===== src/rtl/sprite_line_fetch.sv =====
// Walks one sprite line pixel by pixel and issues one sprite-memory address per pixel tick.
// Pulses count_finished with the last address, then holds off until sprite_on drops.
module sprite_line_fetch #(
  parameter int size_address = 14,
  parameter int len_bits     = 6
) (
  input  logic                    clk,
  input  logic                    reset,
  input  logic                    sprite_on,
  input  logic [31:0]             sprite_datas,
  input  logic                    pixel_tick,
  output logic [size_address-1:0] memory_address,
  output logic                    addr_valid,
  output logic                    count_finished,
  output logic                    busy
);

  typedef enum logic [1:0] {IDLE, LOAD, DRAW, DONE} state_t;

  state_t                  state;
  logic [size_address-1:0] base;
  logic [len_bits-1:0]     last;
  logic [len_bits-1:0]     count;

  // Bits above the length field carry nothing for this stage.
  logic unused_datas;
  assign unused_datas = ^sprite_datas[31:size_address+len_bits];

  // Dropping sprite_on in LOAD/DRAW aborts the line silently; DONE waits for it to drop
  // so the print FSM leaving SPRITE cannot retrigger the same line.
  always_ff @(posedge clk or negedge reset) begin
    if (!reset) begin
      state          <= IDLE;
      base           <= '0;
      last           <= '0;
      count          <= '0;
      memory_address <= '0;
      addr_valid     <= 1'b0;
      count_finished <= 1'b0;
      busy           <= 1'b0;
    end else begin
      addr_valid     <= 1'b0;
      count_finished <= 1'b0;
      case (state)
        IDLE: begin
          count <= '0;
          if (sprite_on) begin
            state <= LOAD;
            busy  <= 1'b1;
          end
        end
        LOAD: begin
          count <= '0;
          if (!sprite_on) begin
            state <= IDLE;
            busy  <= 1'b0;
          end else begin
            base  <= sprite_datas[size_address-1:0];
            last  <= sprite_datas[size_address+len_bits-1:size_address];
            state <= DRAW;
          end
        end
        DRAW: begin
          if (!sprite_on) begin
            state <= IDLE;
            busy  <= 1'b0;
            count <= '0;
          end else if (pixel_tick) begin
            memory_address <= base + size_address'(count);
            addr_valid     <= 1'b1;
            if (count == last) begin
              count_finished <= 1'b1;
              state          <= DONE;
            end else begin
              count <= count + len_bits'(1);
            end
          end
        end
        DONE: begin
          if (!sprite_on) begin
            state <= IDLE;
            busy  <= 1'b0;
            count <= '0;
          end
        end
        default: begin
          state <= IDLE;
          busy  <= 1'b0;
        end
      endcase
    end
  end

endmodule


===== config.mk =====
export PLATFORM = ihp-sg13g2
export DESIGN_NAME = sprite_line_fetch
export DESIGN_NICKNAME = d
export VERILOG_FILES = /design/src/rtl/sprite_line_fetch.sv
export SDC_FILE = /design/constraint.sdc
export NUM_CORES = 1
export LEC_CHECK = 0
export ABC_AREA = 0
export BUFFER_PORTS_ARGS = -buffer_cell sg13g2_buf_1
export CORE_ASPECT_RATIO = 1.4
export CORE_MARGIN = 24
export CORE_UTILIZATION = 49
export CTS_CLUSTER_DIAMETER = 150
export DETAILED_ROUTE_END_ITERATION = 16
export PLACE_DENSITY = 0.75
export SYNTH_ARGS = -nofsm -noshare
export SYNTH_HDL_FRONTEND = slang
export SYNTH_SLANG_ARGS = --single-unit

===== constraint.sdc =====
create_clock -name clk -period 1.2 [get_ports clk]
set_input_delay 0.06 -clock clk [delete_from_list [all_inputs] [get_ports clk]]
set_output_delay 0.06 -clock clk [all_outputs]
set_load 0.01 [all_outputs]

---- Word level (Yosys, flattened, before mapping) ----
Cells that the tools add are included.
cells by class
  eq/ne operators ......................... 10
  muxes and demuxes ....................... 22
  reductions and logical operators ........ 8
  add/subtract/negate cells ............... 2
operators with widths
  cell                   count
  $mux W6                4
  $pmux W6 S3            1
  $add A14 B6 Y14        1
  $mux W2                6
  $mux W1                9
  $ne A3 B3 Y1 const B   3
  $pmux W2 S4            1
  $add A6 B1 Y6 const B  1
  $eq A6 B6 Y1           1
  $ne A2 B2 Y1 const B   3
  $reduce_and A3 Y1      2
  $eq A2 B2 Y1 const B   2
  $reduce_and A2 Y1      2
  $reduce_and A4 Y1      1
  $reduce_or A3 Y1       1
  $eq A2 B1 Y1 const B   1
  $logic_not A2 Y1       1
  $pmux W1 S2            1
  $reduce_or A2 Y1       1
storage, ports and cells
  flip-flop bits (word level) ............. 45
  output and inout bits ................... 17
  logic and storage cells ................. 50

---- Longest topological paths before layout ----
Gate-level depths: netlist of run 1.
  depth in word-level cells ............... 5
  mapped depth ............................ 8
  depth with buffers taken out ............ 6

---- Worst setup path after synthesis of run 1 ----
No wires, ideal clock.
  path type ............................... register to register
  from .................................... register count[0]
  to ...................................... register memory_address[7]
  cell stages (with the launch flop) ...... 9
  setup time .............................. 0.128 ns
  arrival ................................. 1.025 ns
  setup slack ............................. 0.047 ns
  required time ........................... 1.072 ns
  cell sequence ........................... dfrbpq_1 -> buf_16 -> a22oi_1 -> o21ai_1 -> and4_1 -> buf_8 -> o21ai_1 -> xor2_1 -> o21ai_1
between the ends
  word-level cells in the longest chain between the ends .. 1
RTL lines
  what                    line  RTL
  start, declared         23    logic [len_bits-1:0] count;
  start signal, assigned  75    count <= count + len_bits'(1);
  $add A14 B6 Y14         69    memory_address <= base + size_address'(count);
  end signal, assigned    69
  end, declared           12    output logic [size_address-1:0] memory_address,
Every way passes these cells.
A chain may end at the register's enable or synchronous reset.

---- Worst setup path after layout of run 1 ----
  from .................................... register count[5]
  to ...................................... register memory_address[7]
Same word-level chain as after synthesis.

==> summary.md, run 1 <==
| Metric | Value |
|---|---|
| Max-fanout violation count | 0 |
| Reg clk slew, reported paths | about 50 ps |
| Total track usage | ~5% |
| Kind of critical path | reg2reg |
| Starting density of the core | 50.7% |
| Synth Cell Area | around 4200 µm² |
| RePlAce Congestion | 0.499 |
| Worst-Skew Late Latency | around 230 ps |
| Static Leak | approximately 230 nW |
| Final min period | approximately 1200 ps |
| Synth Warn # | 1 |
| Synth Flop Type | dfrbpq_1 |
| Data arrival, critical path | around 1300 ps |
| Total of max-cap violations | 0 |
| Post-layout util | around three fifths |
| CP endpoint kind | register |
| Fin. max-slew vios | 0 |
| Sequential fraction of the synthesis area | between 50 and 60% |
| Well Taps | 0 |
| Setup WS post-layout | approximately 39 ps |
| H-tree depth | 3 |
| Io pins | 53 |
| Fin nets | 351 |
| Dpl ws | approximately 13 ps |
| Num CTS Buffers | 9 |
| ANT cells | 0 |
| Register Area | roughly 2200 µm² |
| Cell area after layout | roughly 5000 µm² |
| Clock network fraction of total power | between 10% and 20% |
| Sw frac | a little under a quarter |
| Wire length on Metal3 | around 2700 µm |
| Initial antenna violation count | 0 |
| Relative slew slack | slightly above 90% |
| Post-Syn Nets | about 260 |
| Worst-Margin Slew | about 230 ps |
| Area growth syn-to-layout | 19.3% |
| Final setup fails | 0 |
| IO Port Bufs | 40 |
| Die Height | 157 µm |
| Fillers | between 400 and 500 |
| Mapped Avg Cell Area | ~19 µm² |
| Yosys cell types | 30 |
| CP Launch Type | register |
| Core area | between 8000 and 9000 µm² |
| DRT Metal2 WL | ~4400 µm |
| CP max FO | 8 |
| Total gr overflow | 0 |
| Yosys reg bits | 45 |
| Setup Skew | ~5.3 ps |
| Cell Int Power | around 0.0037 W |
| Worst Path Required | 1300 ps |
| Hold WS | approximately 16 ps |
| Die Wd | ~130 µm |
| First-pass GRT wire length | ~11000 µm |
| PwrDens | 964 nW/µm² |
| Register share of total power | 64.2% |
| Fin crit share | approximately 97% |
| Dpl hpwl | 5600 µm |
| FP Rows | 28 |
| Vias in the first global route | between 1500 and 2000 |
| Fin. Hold Viols | 0 |
| Die Area | 19800 µm² |
| Commonest non-fill, non-tap cells in the layout | buf_1 (74), dfrbpq_1 (39), o21ai_1 (26) |
| Most common cell after layout, fill and taps aside | buf_1 |
| Area of the multi-input gates | between 1500 and 2000 µm² |
| Logic pwr share | between 20% and 30% |
| Post-DP Area | ~4600 µm² |
| Drt total wl | between 7000 and 8000 µm |
| DRT Pass-1 Iters | 4 |
| Worst VDD drop | roughly 5.8 mV |
| P_sw | approximately 0.0011 W |
| Synth Instances | 220 |
| Status | finished, final reports clean |
| DR WL Metal4 | 195 µm |
| Vias | around 1800 |
| Drt initial violations | 84 |
| Largest net degree at the start of global routing | 9 |
| Clk root buf | buf_4 |
| RSZ-0062 raised after global routing | true |
| DR WL/cell | around 23 µm |
| Via-to-Cell Ratio | around 5.8 |
| Setup TNS | 0 ps |
| Ratio of cells with drive above 1 in the final layout | approximately a tenth |
| Max Root-Sink Buffers | 2 |
| ANT nets after route | 0 |
| CTS tree | done |
| Hold Path Class | in2reg |
| Achievable Freq | approximately 0.86 GHz |
| Clk sinks | 45 |
| # DRC | 0 |
state kept, by name, summed over array words and instances, names as in the netlist:
| name | count |
|---|---|
| addr_valid | 1 |
| base | 14 |
| busy | 1 |
| count | 6 |
| count_finished | 1 |
| last | 6 |
| memory_address | 14 |
| state | 2 |
critical path, stage by stage, from the launching register on:
cell and delay, ps:
dfrbpq_2 190, buf_2 90, or2_1 90, buf_2 80
and4_2 250, o21ai_1 120, xor2_1 130, o21ai_1 90
metrics by stage:
step                power [W]  instances
floorplan             0.00377        220
global placement      0.00414        281
CTS                   0.00479        293
finish                0.00480        316
global route          0.00507        316
detailed placement    0.00419        281
Yosys cell counts (3+ instances only):
library cell / n / area, µm²
a21o_1: 3 / 38.1
a21oi_1: 3 / 27.2
and2_1: 5 / 45.4
buf_1: 5 / 36.3
buf_2: 3 / 27.2
buf_8: 3 / 70.8
dfrbpq_1: 45 / 2200
inv_1: 6 / 32.7
mux2_1: 20 / 363
nand2_1: 21 / 152
nand3_1: 4 / 36.3
nand4_1: 3 / 32.7
nor2_1: 16 / 116
nor3_1: 9 / 81.6
o21ai_1: 26 / 236
or2_1: 4 / 36.3
xnor2_1: 17 / 247
xor2_1: 12 / 174
final cells by class:
type,instances,area share [%]
Clock buffer,9,2.62
Sequential cell,45,44.5
Timing Repair Buffer,97,16.9
Clock inverter,3,0.328
Multi-Input combinational cell,156,35.1
Inverter,6,0.655
metal layers:
| layer | vias to the layer above | track usage, % | share of wire (%) |
|---|---|---|---|
| Metal1 | 975 | - | - |
| Metal2 | 825 | 15.1 | 60 |
| Metal3 | 31 | 6.37 | 37 |
| Metal4 | 0 | 0.168 | 2.7 |
| Metal5 | - | 0 | 0 |
final timing paths:
| kind | from | endpoint | slack (ps) | depth (start not counted) |
|---|---|---|---|---|
| max in group asynchronous | reset | memory_address[9] | 720 | 3 |
| setup / recovery | count[5] | memory_address[7] | 40 | 7 |
| hold reg to reg | memory_address[1] | memory_address[1] | 280 | 2 |
| hold / removal | sprite_datas[2] | base[2] | 20 | 2 |
| setup reg to reg | count[5] | memory_address[7] | 40 | 7 |
| min in group asynchronous | reset | last[1] | 160 | 1 |
power groups by stage:
stage,Sequential (W),Combinational [W],Clock [W]
final,0.00308,0.00111,0.000603
after global routing,0.00315,0.00125,0.000674
after CTS,0.00309,0.00108,0.000622
after detailed placement,0.00312,0.00107,0
after global placement,0.00309,0.00105,0
after floorplan,0.00311,0.000662,0
kinds of logic after synthesis:
family          count (synthesis)  share of synthesized area [%]
compound gates                 35                           8.08
xor+xnor                       29                           10.1
buf+inv                        19                           5.43
flops                          45                           52.8
mux                            20                           8.69
simple gates                   72                           14.9
timing repair:
item                                   in CTS  in global routing
endpoints found under the hold margin       0                 10
setup endpoints to repair                   3                 17
gates resized for setup                     1                 10
setup buffers                               0                 13
hold buffers                                0                 10
pin swaps                                   0                  8
Note: power is estimated with default switching activity, not from simulation.
==> run 2, diff against run 1 <==
==> constraint.sdc (replaced) <==
create_clock -name clk -period 1.2 [get_ports clk]
set_input_delay 0.24 -clock clk [delete_from_list [all_inputs] [get_ports clk]]
set_output_delay 0.24 -clock clk [all_outputs]
set_load 0.01 [all_outputs]
==> summary.md, run 2 (synthesized netlist as in run 1, its figures left out) <==
| Metric | Value |
|---|---|
| Hold Path Class | in2reg |
| Worst-Skew Late Latency | around 230 ps |
| Core area | 8230 µm² |
| FP Rows | 28 |
| RePlAce Congestion | ~0.50 |
| Slowest stage cell on the critical path | dfrbpq_2 |
| Die Wd | roughly 130 µm |
| Dpl ws | between 8 and 9 ps |
| Post-DP Area | 4590 µm² |
| Most common cell after layout, fill and taps aside | buf_1 |
| Achievable Freq | between 0.8 and 0.9 GHz |
| Total track usage | ~5.0% |
| Reg clk slew, reported paths | 40 ps |
| RSZ-0062 raised after global routing | true |
| Hold path endpoint | last[4] |
| DRT Pass-1 Iters | 4 |
| Largest regs | base (14), memory_address (14) |
| Final setup fails | 0 |
| Slowest stage delay, CP | approximately 190 ps |
| CP max FO | 8 |
| CTS tree | done |
| Fin. Hold Viols | 0 |
| Worst Path Required | between 1000 and 1500 ps |
| DR WL Metal4 | around 130 µm |
| PwrDens | about 990 nW/µm² |
| Data arrival, critical path | about 1300 ps |
| Worst min-delay path startpoint | sprite_datas[18] |
| Max-fanout violation count | 0 |
| Non-filler instance count after layout | around 310 |
| Hold depth | 2 |
| Fin crit share | a little over nine tenths |
| Area growth syn-to-layout | 15.7% |
| Fin. max-slew vios | 0 |
| Worst reg2reg setup slack | roughly 18 ps |
| Setup TNS | 0 ps |
| Kind of critical path | reg2reg |
| Vias | around 1700 |
| Wire length on Metal3 | 2570 µm |
| R2R cell count | 8 |
| Dpl hpwl | about 5500 µm |
| Drt initial violations | approximately 110 |
| Num CTS Buffers | 9 |
| Commonest non-fill, non-tap cells in the layout | buf_1 (78), dfrbpq_1 (40), o21ai_1 (26) |
| Well Taps | 0 |
| Ratio of cells with drive above 1 in the final layout | 8.82% |
| Die Area | just under 20000 µm² |
| Worst-Margin Slew | ~230 ps |
| Status | finished, final reports clean |
| IO Port Bufs | 40 |
| CP endpoint kind | register |
| ANT nets after route | 0 |
| Setup Skew | 3.90 ps |
| Static Leak | between 200 and 250 nW |
| Max Root-Sink Buffers | 2 |
| First-pass GRT wire length | approximately 11000 µm |
| R2r endpoint | state[0] |
| Fillers | 445 |
| H-tree depth | 3 |
| Clk sinks | 45 |
| Crit-path cells | buf_1, xnor2_1, nand4_1, nor3_2, buf_8, buf_1, a21oi_1, nor2_1 |
| Final min period | ~1200 ps |
| Clk root buf | buf_4 |
| Post-layout util | between 50 and 60% |
| Fin nets | 341 |
| ANT cells | 0 |
| Reg2Reg Launch Point | count[5] |
| Drt total wl | 6880 µm |
| Starting density of the core | about half |
| Worst VDD drop | a little over 7 mV |
| Post-Place Cells | about 290 |
| DR WL/cell | 22.5 µm |
| Total of max-cap violations | 0 |
| Via-to-Cell Ratio | 5.47 |
| DRT Metal2 WL | about 4200 µm |
| Io pins | 53 |
| CP Launch Type | register |
| Worst path most repeated cell | buf_1 |
| Die Height | around 160 µm |
| Vias in the first global route | ~1700 |
| Cts hold-fix bufs | 0 |
| Setup WS post-layout | 18.5 ps |
| Total gr overflow | 0 |
| Largest net degree at the start of global routing | 9 |
| Initial antenna violation count | 0 |
| # DRC | 0 |
| Relative slew slack | approximately nine tenths |
| Cell area after layout | 4830 µm² |
run 2: cell count changes in the layout (fill, tap and decap cells not counted):
cell           delta
dfrbpq_2          -1
dlygate4sd3_1    -10
buf_2             -4
and2_1            -1
dfrbpq_1          +1
buf_4             -2
buf_8             +2
buf_1             +4
and2_2            +1
run 2: critical path: cells and delay by family, from the launching register on:
family / cells / cell delay (ps)
XOR/XNOR: 1 / 110
buffers and inverters: 3 / 280
flip-flops: 1 / 190
AND/OR/NAND/NOR: 3 / 420
AO/OA/AOI/OAI: 1 / 70
run 2: per-layer routing:
layer	up-vias	part of all wire, %	GRT usage (%)
Metal1	958	-	-
Metal2	691	61	14.7
Metal3	24	37	6.56
Metal4	0	1.8	0
Metal5	-	0	0
run 2: stage by stage:
stage / total power (W) / hold slack [ps]
floorplan: 0.00377 / 287
global placement: 0.00414 / 271
detailed placement: 0.00419 / 274
CTS: 0.00479 / 184
global route: 0.00504 / 164
finish: 0.00476 / 195
run 2: layout make-up:
type,count,area (µm²),share of cell area [%]
clock buffer,9,131,2.70
clock inverter,3,16.3,0.338
inverter,6,32.7,0.676
multi-input combinational,156,1750,36.2
sequential,45,2210,45.8
timing repair buffer,87,688,14.2
run 2: worst max-delay path by stage:
stage,from,endpoint,slack [ps],depth (start not counted)
floorplan,count[0],memory_address[7],50,8
global placement,count[3],memory_address[13],30,6
detailed placement,count[3],memory_address[7],8,6
CTS,count[1],memory_address[5],2,7
global route,base[0],memory_address[5],-60,7
finish,count[5],state[0],20,8
run 2: power by group:
group          internal, W  switching (W)
logic             0.000578       0.000505
registers          0.00281       0.000271
clock network     0.000283       0.000310
total              0.00368        0.00109
run 2: repair_timing:
item                                    4_1_cts  5_1_grt
gates resized for setup                       1       10
endpoints found under the setup margin        1       17
setup buffers                                 0        7
pin swaps                                     0       11
endpoints found under the hold margin         0        0
